[config.mk]
export PLATFORM = ihp-sg13g2
export DESIGN_NAME = multi_diff_sampler
export DESIGN_NICKNAME = d
export VERILOG_FILES = /design/src/rtl/multi_diff_sampler.sv
export SDC_FILE = /design/constraint.sdc
export NUM_CORES = 1
export LEC_CHECK = 0
export BUFFER_PORTS_ARGS = -buffer_cell sg13g2_buf_2
export CORE_AREA = 18 18 226 188
export CTS_CLUSTER_DIAMETER = 200
export CTS_CLUSTER_SIZE = 6
export DETAILED_ROUTE_END_ITERATION = 8
export DIE_AREA = 0 0 244 206
export GPL_TIMING_DRIVEN = 0
export PLACE_DENSITY_LB_ADDON = 0.05
export SLEW_MARGIN = 20
export SYNTH_ARGS = -nofsm -noshare
export SYNTH_HDL_FRONTEND = slang
export SYNTH_SLANG_ARGS = --single-unit
[constraint.sdc]
create_clock -name pwm_clk -period 3.8 [get_ports pwm_clk]
set_clock_uncertainty 0.2 [all_clocks]
set_input_delay 1.14 -clock pwm_clk [delete_from_list [all_inputs] [get_ports pwm_clk]]
set_output_delay 1.14 -clock pwm_clk [all_outputs]
set_load 0.02 [all_outputs]
[src/rtl/multi_diff_sampler.sv]
// N-channel comparator sampler: synchronise each input, count high cycles per 2^W window,
// average 2^A windows, then publish results with a valid strobe, peak hold and sequence number.
module multi_diff_sampler #(
    parameter int unsigned CHANNELS     = 2,
    parameter int unsigned MAX_WIN_LOG2 = 10,
    parameter int unsigned COUNT_W      = MAX_WIN_LOG2 + 1
) (
    input  logic                          pwm_clk,
    input  logic                          rst,
    input  logic                          enable,
    input  logic [3:0]                    win_log2,
    input  logic [1:0]                    avg_log2,
    input  logic                          peak_clr,
    input  logic [CHANNELS-1:0]           diff_in,
    output logic [CHANNELS*COUNT_W-1:0]   count_out,
    output logic                          count_valid,
    output logic [CHANNELS*COUNT_W-1:0]   peak_out,
    output logic [7:0]                    window_seq
);

    localparam int unsigned AccW = COUNT_W + 3;

    typedef enum logic {StIdle, StRun} state_e;

    state_e state_q, state_d;
    logic   count_en;

    logic [CHANNELS-1:0]         sync1_q, sync2_q;
    logic [MAX_WIN_LOG2-1:0]     win_cnt_q, win_cnt_d, win_mask;
    logic [2:0]                  win_num_q, win_num_d, avg_mask;
    logic [3:0]                  w_clamp, w_q, w_d, w_eff;
    logic [1:0]                  a_q, a_d, a_eff;
    logic                        grp_start, win_last, grp_last;
    logic [COUNT_W-1:0]          chan_cnt_q [CHANNELS];
    logic [COUNT_W-1:0]          chan_cnt_d [CHANNELS];
    logic [COUNT_W-1:0]          sum_c      [CHANNELS];
    logic [COUNT_W-1:0]          res_c      [CHANNELS];
    logic [AccW-1:0]             acc_q      [CHANNELS];
    logic [AccW-1:0]             acc_d      [CHANNELS];
    logic [AccW-1:0]             acc_sum    [CHANNELS];
    logic [CHANNELS*COUNT_W-1:0] count_q, count_d, peak_q, peak_d;
    logic                        valid_q, valid_d;
    logic [7:0]                  seq_q, seq_d;

    // ---------------- FSM ----------------
    always_ff @(posedge pwm_clk) begin
        if (rst) state_q <= StIdle;
        else     state_q <= state_d;
    end

    always_comb begin
        state_d = state_q;
        unique case (state_q)
            StIdle:  if (enable)  state_d = StRun;
            StRun:   if (!enable) state_d = StIdle;
            default: state_d = StIdle;
        endcase
    end

    // The first cycle sampled with enable high is already sample 0, so IDLE counts too.
    always_comb begin
        count_en = 1'b0;
        unique case (state_q)
            StIdle:  count_en = enable;
            StRun:   count_en = enable;
            default: count_en = 1'b0;
        endcase
    end

    // ---------------- Window / group control ----------------
    always_comb begin
        w_clamp = win_log2;
        if (win_log2 == 4'd0)                      w_clamp = 4'd1;
        else if (win_log2 > 4'(MAX_WIN_LOG2))      w_clamp = 4'(MAX_WIN_LOG2);
    end

    // Config is taken live on the group's first cycle and from the latch afterwards.
    assign grp_start = (win_cnt_q == '0) && (win_num_q == '0);
    assign w_eff     = grp_start ? w_clamp : w_q;
    assign a_eff     = grp_start ? avg_log2 : a_q;
    assign win_mask  = ~({MAX_WIN_LOG2{1'b1}} << w_eff);
    assign avg_mask  = ~(3'b111 << a_eff);
    assign win_last  = (win_cnt_q == win_mask);
    assign grp_last  = win_last && (win_num_q == avg_mask);

    always_comb begin
        for (int c = 0; c < CHANNELS; c++) begin
            sum_c[c]   = chan_cnt_q[c] + COUNT_W'(sync2_q[c]);
            acc_sum[c] = acc_q[c] + AccW'(sum_c[c]);
            res_c[c]   = COUNT_W'(acc_sum[c] >> a_eff);
        end
    end

    always_comb begin
        win_cnt_d = win_cnt_q;
        win_num_d = win_num_q;
        w_d       = w_q;
        a_d       = a_q;
        count_d   = count_q;
        peak_d    = peak_clr ? '0 : peak_q;
        valid_d   = 1'b0;
        seq_d     = seq_q;
        for (int c = 0; c < CHANNELS; c++) begin
            chan_cnt_d[c] = chan_cnt_q[c];
            acc_d[c]      = acc_q[c];
        end

        if (!count_en) begin
            win_cnt_d = '0;
            win_num_d = '0;
            for (int c = 0; c < CHANNELS; c++) begin
                chan_cnt_d[c] = '0;
                acc_d[c]      = '0;
            end
        end else begin
            w_d       = w_eff;
            a_d       = a_eff;
            win_cnt_d = win_last ? '0 : win_cnt_q + 1'b1;
            if (win_last) win_num_d = grp_last ? 3'd0 : win_num_q + 3'd1;
            for (int c = 0; c < CHANNELS; c++) begin
                if (win_last) begin
                    chan_cnt_d[c] = '0;
                    acc_d[c]      = grp_last ? '0 : acc_sum[c];
                end else begin
                    chan_cnt_d[c] = sum_c[c];
                end
                if (grp_last) begin
                    count_d[c*COUNT_W +: COUNT_W] = res_c[c];
                    // A coincident clear restarts the peak from the fresh result.
                    if (peak_clr || (res_c[c] > peak_q[c*COUNT_W +: COUNT_W])) begin
                        peak_d[c*COUNT_W +: COUNT_W] = res_c[c];
                    end
                end
            end
            if (grp_last) begin
                valid_d = 1'b1;
                seq_d   = seq_q + 8'd1;
            end
        end
    end

    // ---------------- State ----------------
    always_ff @(posedge pwm_clk) begin
        if (rst) begin
            sync1_q   <= '0;
            sync2_q   <= '0;
            win_cnt_q <= '0;
            win_num_q <= '0;
            w_q       <= 4'd1;
            a_q       <= '0;
            count_q   <= '0;
            peak_q    <= '0;
            valid_q   <= 1'b0;
            seq_q     <= '0;
            for (int c = 0; c < CHANNELS; c++) begin
                chan_cnt_q[c] <= '0;
                acc_q[c]      <= '0;
            end
        end else begin
            sync1_q   <= diff_in;
            sync2_q   <= sync1_q;
            win_cnt_q <= win_cnt_d;
            win_num_q <= win_num_d;
            w_q       <= w_d;
            a_q       <= a_d;
            count_q   <= count_d;
            peak_q    <= peak_d;
            valid_q   <= valid_d;
            seq_q     <= seq_d;
            for (int c = 0; c < CHANNELS; c++) begin
                chan_cnt_q[c] <= chan_cnt_d[c];
                acc_q[c]      <= acc_d[c];
            end
        end
    end

    assign count_out   = count_q;
    assign count_valid = valid_q;
    assign peak_out    = peak_q;
    assign window_seq  = seq_q;

endmodule

==> results.tsv, run 1 <==
stage	metric	value	unit
run_status	outcome	complete, but fails checks	
run_status	violated checks	fanout limit	
floorplan	Initial Utilization	0.543	
floorplan	Die Ht	206	um
detailed_routing	drt wl/cell	26.0	um
power_and_ir_drop	Worst VDD drop	13200	uV
layout	antenna cell count	0	
synth	Synth Cell Area	18700	um2
synth	most frequent cell after synthesis	nor2_1	
synth	Yosys cell types	42	
sta	unrepaired setup endpoints after global routing	no	
setup_path	Crit path arrival time	3730	ps
synth	top cells by area, synth	dfrbpq_1 (33%), o21ai_1 (5.9%), nor2_1 (5.9%)	
detailed_routing	DRC Markers	0	
synth	Mapped Cells	1377	
detailed_routing	DR vias	10700	
power_and_ir_drop	LEAKAGE	868	nW
synth	Post-synth top cells	nor2_1 (152), dfrbpq_1 (126), o21ai_1 (122), nand2_1 (115), a21oi_1 (81)	
place	Placed Cells	1639	
sta	Final Cycle Share	0.974	
clocking	Longest Clk Path Bufs	3	
grt	vias in the first global route	10400	
floorplan	# Taps	0	
grt	gr ovfl total	0	
place	Final Wtd Congestion	0.473	
setup_path	R2R setup slack	170	ps
synth	post-synth top area cell	dfrbpq_1	
sta	Final setup viols	0	
detailed_routing	drt via density	6.20	
sta	setup tns final	0	ps
grt	gr usage total	0.118	
floorplan	die area	50300	um2
setup_path	Setup CP Type	in2reg	
setup_path	worst r2r path cells	25	
sta	final worst path period need	3700	ps
layout	fillcell total	1795	
clocking	CTS tree	done	
synth	Yosys reg bits	126	
synth	sequential area share after synthesis	0.330	
sta	fmax	270	MHz
setup_path	Critical Path Sink Type	flop	
worst_hold_path	hold crit path type	reg2reg	
sta	Final Max Tran Viols	0	
layout	Layout Cells excl Fill	1724	
sta	Slew HR	0.840	
detailed_routing	Initial DRC Count	792	
place	DP HPWL	34.9	mm
clocking	Clk pin slew, worst setup/hold paths	20	ps
setup_path	Critical Path Start Type	input pin	
setup_path	Worst Path Required	3820	ps
synth	top_reg_cell synth	dfrbpq_1	
layout	NumNets Final	1736	
clocking	CTS sink count	126	
layout	Layout area overhead	21.3	%
clocking	CTS root buffer	buf_8	
clocking	# H-tree levels	5	
flow_run	MaxCap Viol Count	0	
detailed_routing	Pre-antenna DRT Iters	7	
setup_path	Crit Path Max Fanout	8	
clocking	Num CTS Buffers	49	
grt	wire length of the first global-routing pass	69.2	mm
detailed_routing	Routed Antenna Nets	0	
floorplan	core area	34500	um2
grt	initial antenna violation count	0	
synth	Mean Syn Cell Area	13.6	um2
sta	endpoints failing hold	0	
sta	max-fanout violation count	1	
grt	largest net degree at the start of global routing	17	
synth	yosys warns	1	
floorplan	Rows	44	
detailed_routing	Routed WL	44.8	mm
floorplan	IO Count	65	
power_and_ir_drop	Pwr Total	3.88	mW
worst_hold_path	worst hold start	sync1_q[0]	
clocking	hold_buf cts	0	
floorplan	Die X	244	um
layout	ratio of cells with drive above 1 in the final layout	0.140	
clocking	worst-skew pair later-pin latency	370	ps
place	PortBufs	63	
setup_path	reg2reg end	peak_out[7]	
synth	Synth top area share	0.330	
layout	Finished Core Util	0.658	
setup_path	Worst R2R Start	chan_cnt_q[0][2]	
sta	Worst Max-Slew Pin Slew	401	ps
worst_hold_path	worst hold stages	1	
power_and_ir_drop	power density over cell area	171	nW/um2
setup_path	crit path from	avg_log2[0]	
worst_hold_path	Hold EP	sync2_q[0]	
[timing repair]
| action | CTS | global route |
|---|---|---|
| pin swaps | 10 | 28 |
| setup buffers | 12 | 25 |
| setup endpoints to repair | 50 | 55 |
| resized for setup | 19 | 36 |
[routing by layer]
layer | global-route usage | wire length [um] | vias to the layer above
Metal2 | 0.281 | 22300 | 4825
Metal4 | 0.00754 | 2540 | 26
Metal5 | 0.000488 | 174 | -
Metal3 | 0.191 | 19800 | 429
Metal1 | - | - | 5410
[logic make-up (layout without fill, tap and decap cells)]
| kind of cell | Yosys count | after routing | synth area share |
|---|---|---|---|
| XOR/XNOR | 90 | 90 | 0.0698 |
| other | 1 | 126 | 0.000388 |
| AO/OA/AOI/OAI | 312 | 312 | 0.173 |
| flip-flops | 126 | 126 | 0.330 |
| multiplexers | 38 | 38 | 0.0411 |
| AND/OR/NAND/NOR | 603 | 603 | 0.288 |
| buffers and inverters | 207 | 429 | 0.0982 |
[power breakdown]
part           internal (mW)  switching, mW  total, mW
clock                   1.25          0.535       1.78
sequential              1.81        0.00445       1.81
combinational          0.113          0.176      0.289
[stage by stage]
step	area, um2	setup slack [ps]	hold slack [ps]
2_1_floorplan	19600	548	46.4
3_3_place_gp	20200	-230	49.0
3_5_place_dp	20700	-803	52.1
4_1_cts	22400	11.1	58.8
5_1_grt	22700	0.989	58.7
6_report	22700	97.3	56.6
[worst max-delay path by stage]
stage	to	slack, ps	depth (start not counted)
after CTS	acc_q[0][15]	10	25
after global routing	peak_out[11]	1	23
after detailed placement	peak_out[11]	-800	20
after global placement	peak_out[11]	-230	16
after floorplan	peak_out[0]	550	15
final	peak_out[11]	100	21
[cell usage in the layout, fill, tap and decap left out, types with 28 or more instances in the layout]
cell,count
buf_2,110
a21oi_1,79
or2_1,38
xnor2_1,69
tiehi,126
a221oi_1,40
dfrbpq_1,124
nand2b_1,28
a21o_1,29
o21ai_1,122
nor3_1,36
mux2_1,32
inv_1,76
nand2_1,113
buf_8,46
buf_1,147
and2_1,46
nand4_1,29
buf_4,32
a22oi_1,36
nor2_1,150
nand3_1,50
[worst max-delay path, stage by stage]
cell and delay, ps:
buf_2 70, inv_1 30, mux2_2 180, buf_1 160
buf_2 180, buf_1 160, buf_4 170, buf_1 140
buf_4 160, or2_1 90, a221oi_1 70, buf_2 120
nor3_1 90, o21ai_1 90, buf_2 100, a221oi_1 210
and4_1 220, buf_8 80, buf_2 120, o21ai_1 80
o21ai_1 60
[layout make-up]
| class | count | area (um2) | share of cell area |
|---|---|---|---|
| timing repair buffer | 174 | 1480 | 0.0650 |
| clock inverter | 2 | 10.9 | 0.000479 |
| inverter | 75 | 414 | 0.0182 |
| clock buffer | 49 | 1500 | 0.0662 |
| tie | 126 | 914 | 0.0403 |
| sequential | 126 | 6180 | 0.272 |
| buffer | 129 | 1400 | 0.0618 |
| multi-input combinational | 1043 | 10800 | 0.476 |
[flip-flops by register name, indices dropped and copies added (netlist names)]
signal	count
a_q	2
acc_q	28
chan_cnt_q	22
count_out	22
count_valid	1
peak_out	22
sync1_q	2
sync2_q	2
w_q	4
win_cnt_q	10
win_num_q	3
window_seq	8
(Power assumes the default switching activity.)
==> run 2: changes to the inputs <==
--- a/config.mk
+++ b/config.mk
@@ -6,4 +6,5 @@
 export NUM_CORES = 1
 export LEC_CHECK = 0
+export ABC_CLOCK_PERIOD_IN_PS = 3800
 export BUFFER_PORTS_ARGS = -buffer_cell sg13g2_buf_2
 export CORE_AREA = 18 18 226 188
@@ -13,4 +14,5 @@
 export DIE_AREA = 0 0 244 206
 export GPL_TIMING_DRIVEN = 0
+export HOLD_SLACK_MARGIN = 0.1
 export PLACE_DENSITY_LB_ADDON = 0.05
 export SLEW_MARGIN = 20
==> constraint.sdc (replaced) <==
create_clock -name pwm_clk -period 3.8 [get_ports pwm_clk]
set_clock_uncertainty 0.2 [all_clocks]
set_input_delay 0.38 -clock pwm_clk [delete_from_list [all_inputs] [get_ports pwm_clk]]
set_output_delay 0.38 -clock pwm_clk [all_outputs]
set_load 0.02 [all_outputs]
==> results.tsv, run 2 (synthesis gave the netlist of run 1 again) <==
stage	metric	value	unit	change
run_status	outcome	complete, but fails checks		
run_status	violated checks	fanout limit		
setup_path	cell mode on critical path	buf_4		
grt	vias in the first global route	10500		+0.54%
clocking	Num CTS Buffers	49		unchanged
setup_path	worst r2r path cells	25		unchanged
power_and_ir_drop	Pwr Total	3.88	mW	about the same
sta	Final Max Tran Viols	0		unchanged
power_and_ir_drop	power density over cell area	170	nW/um2	-0.59%
sta	final worst path period need	3630	ps	-74.4 ps
detailed_routing	Routed Antenna Nets	0		unchanged
clocking	worst-skew pair later-pin latency	370	ps	about the same
sta	setup tns final	0	ps	unchanged
floorplan	die area	50300	um2	unchanged
detailed_routing	Pre-antenna DRT Iters	5		-2
sta	Final setup viols	0		unchanged
layout	Largest register FFs	28		unchanged
clocking	Clk pin slew, worst setup/hold paths	30	ps	about the same
setup_path	critical path's top delay family	buffers and inverters		
setup_path	Critical Path Start Type	flop		
sta	endpoints failing hold	0		unchanged
detailed_routing	drt wl/cell	26.0	um	about the same
detailed_routing	DRC Markers	0		unchanged
setup_path	R2R setup slack	170	ps	about the same
sta	Final Cycle Share	0.955		-0.0196
setup_path	Setup CP Type	reg2reg		
layout	Layout area overhead	22.1	%	
floorplan	core area	34500	um2	unchanged
clocking	Longest Clk Path Bufs	3		unchanged
place	Placed Cells	1639		unchanged
sta	fmax	276	MHz	+2.1%
layout	most frequent cells in the layout	nor2_1 (150), buf_1 (148), tiehi (126)		
layout	commonest non-fill, non-tap cell in the layout	nor2_1		
floorplan	Die Ht	206	um	unchanged
worst_hold_path	worst hold stages	2		+1
detailed_routing	Routed WL	45.0	mm	+0.55%
flow_run	MaxCap Viol Count	0		unchanged
grt	wire length of the first global-routing pass	69.6	mm	+0.57%
sta	Worst Max-Slew Pin Slew	398	ps	-2.99 ps
setup_path	slowest cell delay on critical path	220	ps	about the same
layout	Biggest register	acc_q		
layout	NumNets Final	1745		+0.52%
setup_path	Crit path arrival time	3660	ps	-70 ps
grt	initial antenna violation count	0		unchanged
place	PortBufs	63		unchanged
clocking	CTS root buffer	buf_8		
setup_path	Critical Path Sink Type	flop		
sta	final worst-path setup slack	172	ps	+74.4 ps
setup_path	Crit path buffers/inverters	10		-2
sta	max-fanout violation count	1		unchanged
place	Final Wtd Congestion	0.473		unchanged
worst_hold_path	Hold EP	count_out[21]		
floorplan	# Taps	0		unchanged
floorplan	Initial Utilization	0.543		unchanged
grt	gr usage total	0.118		+0.000674
grt	largest net degree at the start of global routing	17		unchanged
floorplan	IO Count	65		unchanged
detailed_routing	Initial DRC Count	790		-0.25%
layout	ratio of cells with drive above 1 in the final layout	0.138		-0.00188
layout	fillcell total	1781		-0.78%
setup_path	Worst R2R Start	chan_cnt_q[0][2]		
worst_hold_path	worst hold start	count_out[21]		
setup_path	reg2reg end	peak_out[7]		
setup_path	Crit Path Max Fanout	8		unchanged
detailed_routing	DR vias	10700		+0.38%
layout	Layout Cells excl Fill	1733		+0.52%
place	pre-CTS setup slack	-372	ps	+431 ps
clocking	# H-tree levels	5		unchanged
detailed_routing	drt via density	6.19		-0.14%
sta	Slew HR	0.841		+0.00119
setup_path	CP max stage cell	o21ai_1		
place	DP HPWL	34.9	mm	unchanged
clocking	CTS sink count	126		unchanged
floorplan	Rows	44		unchanged
sta	Fin Hold WS	99.9	ps	+43.4 ps
power_and_ir_drop	Worst VDD drop	13200	uV	about the same
worst_hold_path	hold crit path type	reg2reg		
setup_path	Worst Path Required	3830	ps	about the same
power_and_ir_drop	LEAKAGE	863	nW	-0.55%
floorplan	Die X	244	um	unchanged
clocking	CTS tree	done		
layout	antenna cell count	0		unchanged
grt	gr ovfl total	0		unchanged
[run 2: layout make-up]
class	instances	area, um2	area share
Inverter	75	414	0.0181
Tie cell	126	914	0.0400
Sequential cell	126	6180	0.270
Clock buffer	49	1500	0.0658
Buffer	130	1410	0.0618
Timing Repair Buffer	182	1610	0.0706
Clock inverter	2	10.9	0.000476
Multi-Input combinational cell	1043	10800	0.473
[run 2: metrics by stage]
stage | area (um2) | util
2_1_floorplan | 19600 | -
3_3_place_gp | 20200 | 0.586
3_5_place_dp | 20700 | 0.601
4_1_cts | 22500 | 0.654
5_1_grt | 22900 | 0.663
6_report | 22900 | 0.663
[run 2: worst register-to-register path: stages (launching register included)]
cell and delay (ps):
dfrbpq_1 180, buf_4 90, buf_4 110, and4_1 160, buf_2 90, buf_4 100
buf_4 110, nand4_1 110, and4_1 140, nor3_2 120, nand3b_1 130, a22oi_1 90
buf_4 120, buf_4 90, buf_2 120, o21ai_1 220, nand4_1 150, a21o_1 170
mux2_2 200, a221oi_1 150, a221oi_1 140, o21ai_1 150, nand2_1 70, buf_2 90
buf_4 100, o21ai_1 100
[run 2: worst max path at each step]
stage | startpoint | slack (ps) | depth (start not counted) | endpoint
global placement | win_cnt_q[0] | 210 | 18 | peak_out[11]
detailed placement | win_cnt_q[1] | -370 | 22 | peak_out[11]
global route | chan_cnt_q[0][12] | -10 | 23 | peak_out[11]
CTS | win_cnt_q[1] | 10 | 25 | acc_q[0][15]
floorplan | chan_cnt_q[0][12] | 880 | 21 | peak_out[15]
finish | chan_cnt_q[0][2] | 170 | 25 | peak_out[7]
[run 2: metal layers]
| metal | wire (um) | GRT usage |
|---|---|---|
| Metal5 | 163 | 0.000488 |
| Metal4 | 2530 | 0.00754 |
| Metal3 | 19900 | 0.192 |
| Metal2 | 22500 | 0.284 |
[run 2: where the power goes]
group / switching (mW) / internal, mW
logic: 0.177 / 0.116
clock network: 0.533 / 1.25
registers: 0.00444 / 1.81
[run 2: timing repair]
action | in CTS | in global routing
hold buffers | 9 | 0
setup buffers | 12 | 24
pin swaps | 10 | 30
cloned | 0 | 0
endpoints found under the hold margin | 9 | 0
setup endpoints to repair | 49 | 56
resized for setup | 20 | 33
==> run 3: changes to the inputs <==
CORE_AREA = 18 18 228 189   (was 18 18 226 188)
DIE_AREA = 0 0 246 207   (was 0 0 244 206)
==> results.tsv, run 3 (synthesis gave the netlist of run 1 again) <==
stage	metric	value	unit	change
detailed_routing	Routed Antenna Nets	0		unchanged
clocking	Clk pin slew, worst setup/hold paths	30	ps	about the same
setup_path	slowest cell delay on critical path	260	ps	+40 ps
run_status	outcome	complete, but fails checks		
grt	gr ovfl total	0		unchanged
sta	fmax	275	MHz	-0.15%
grt	initial antenna violation count	0		unchanged
sta	final worst path period need	3630	ps	+5.28 ps
floorplan	Die X	246	um	+0.82%
detailed_routing	Initial DRC Count	772		-2.3%
layout	Register Area	6170	um2	about the same
floorplan	Die Ht	207	um	+0.49%
clocking	worst-skew pair later-pin latency	370	ps	about the same
layout	ratio of cells with drive above 1 in the final layout	0.131		-0.00718
detailed_routing	drt via density	6.14		-0.80%
detailed_routing	Pre-antenna DRT Iters	5		unchanged
floorplan	die area	50900	um2	+1.3%
detailed_routing	drt wl/cell	25.5	um	-1.8%
floorplan	Initial Utilization	0.525		-0.0181
detailed_routing	Routed WL	44.5	mm	-1.2%
floorplan	# Taps	0		unchanged
layout	antenna cell count	0		unchanged
setup_path	Critical Path Start Type	flop		
sta	Final Cycle Share	0.956		+0.00139
flow_run	MaxCap Viol Count	0		unchanged
place	PortBufs	63		unchanged
layout	Layout area overhead	22.2	%	
place	Placed Cells	1639		unchanged
sta	Slew HR	0.840		-0.000951
clocking	Longest Clk Path Bufs	3		unchanged
grt	largest net degree at the start of global routing	17		unchanged
layout	NumNets Final	1756		+0.63%
power_and_ir_drop	LEAKAGE	930	nW	+7.8%
power_and_ir_drop	Worst VDD drop	4830	uV	-63%
sta	Worst Max-Slew Pin Slew	401	ps	+2.39 ps
setup_path	Worst Path Required	3830	ps	about the same
floorplan	IO Count	65		unchanged
floorplan	Rows	45		+2.3%
grt	vias in the first global route	10400		-1.0%
clocking	CTS root buffer	buf_8		
clocking	Num CTS Buffers	49		unchanged
clocking	CTS sink count	126		unchanged
detailed_routing	DRC Markers	0		unchanged
place	DP HPWL	34.9	mm	about the same
power_and_ir_drop	Pwr Total	3.89	mW	about the same
layout	Biggest register	acc_q		
worst_hold_path	hold crit path type	reg2reg		
floorplan	core area	35700	um2	+3.5%
sta	endpoints failing hold	0		unchanged
layout	commonest non-fill, non-tap cell in the layout	buf_1		
layout	Layout Cells excl Fill	1744		+0.63%
sta	max-fanout violation count	1		unchanged
setup_path	Critical Path Sink Type	flop		
sta	setup tns final	0	ps	unchanged
setup_path	Crit Path Max Fanout	8		unchanged
layout	Multi-input gate area	10800	um2	-0.39%
setup_path	CP max stage cell	mux4_1		
sta	Final Max Tran Viols	0		unchanged
layout	Finished Core Util	0.641		-0.0214
detailed_routing	DR vias	10700		-0.17%
clocking	CTS tree	done		
layout	Largest register FFs	28		unchanged
setup_path	Crit path arrival time	3670	ps	about the same
sta	Final setup viols	0		unchanged
setup_path	Setup CP Type	reg2reg		
clocking	# H-tree levels	5		unchanged
power_and_ir_drop	power density over cell area	170	nW/um2	about the same
layout	most frequent cells in the layout	buf_1 (165), nor2_1 (150), dfrbpq_1 (126), tiehi (126), o21ai_1 (122)		
place	Final Wtd Congestion	0.470		-0.59%
run_status	violated checks	fanout limit		
grt	gr usage total	0.115		-0.00363
layout	fillcell total	1895		+6.4%
sta	Fin Hold WS	97.9	ps	-2.00 ps
setup_path	crit-path cells	buf_16 > buf_2 > and4_2 > buf_8 > buf_2 > nand2_2 > xnor2_1 > buf_1 > a22oi_1 > nand3b_1 > buf_4 > a22oi_1 > xnor2_1 > xnor2_1 > mux4_1 > and2_2 > buf_8 > nor3_1 > a221oi_1 > and4_1 > buf_8 > buf_2 > o21ai_1 > o21ai_1		
grt	wire length of the first global-routing pass	68.6	mm	-1.5%
## run 3: changes by cell type in the layout (fill, tap and decap cells not counted), moves of 2 or more
cell,before,now
nor4_1,17,19
dlygate4sd3_1,9,7
buf_1,148,165
dfrbpq_1,124,126
buf_2,109,102
a21oi_2,5,3
buf_4,32,35
dfrbpq_2,2,0
a21oi_1,79,81
nor4_2,9,7
## run 3: layer usage
layer | routed length, um | vias up | global-route usage
Metal1 | - | 5458 | -
Metal4 | 2270 | 4 | 0.00692
Metal3 | 19700 | 369 | 0.184
Metal5 | 12 | - | 0
Metal2 | 22500 | 4882 | 0.281
## run 3: through the flow
stage,worst slack (ps),instance area [um2]
floorplan,879,19600
global placement,192,20200
detailed placement,-350,20700
CTS,5.58,22500
global route,-11.8,22900
finish,166,22900
## run 3: worst paths after layout
path | from | end | slack, ps | depth (start not counted)
max | chan_cnt_q[0][12] | peak_out[11] | 170 | 24
min | count_out[8] | count_out[8] | 100 | 2
max reg2reg | chan_cnt_q[0][12] | peak_out[11] | 170 | 24
min reg2reg | count_out[8] | count_out[8] | 100 | 2
## run 3: area by class of cell
type                            count  area share
Buffer                            131      0.0621
Clock buffer                       49      0.0657
Clock inverter                      2    0.000476
Inverter                           75      0.0181
Multi-Input combinational cell   1043       0.471
Sequential cell                   126       0.270
Tie cell                          126      0.0400
Timing Repair Buffer              192      0.0733
## run 3: what timing repair did
action / in CTS / in global routing
hold endpoints to repair: 9 / 0
setup buffers: 15 / 33
gates resized for setup: 19 / 30
setup endpoints to repair: 36 / 61
pin swaps: 11 / 26
hold buffers: 7 / 0
## run 3: worst max-delay path: cells and delay by family (launching register included)
family	cells	cell delay, ps
AO/OA/AOI/OAI	5	620
buffers and inverters	9	890
multiplexers	1	260
XOR/XNOR	3	460
AND/OR/NAND/NOR	6	830
flip-flops	1	210
## run 3: report_power, final
part	switching [mW]	internal, mW	total (mW)
registers	0.00324	1.81	1.81
clock network	0.541	1.25	1.79
logic	0.175	0.114	0.289
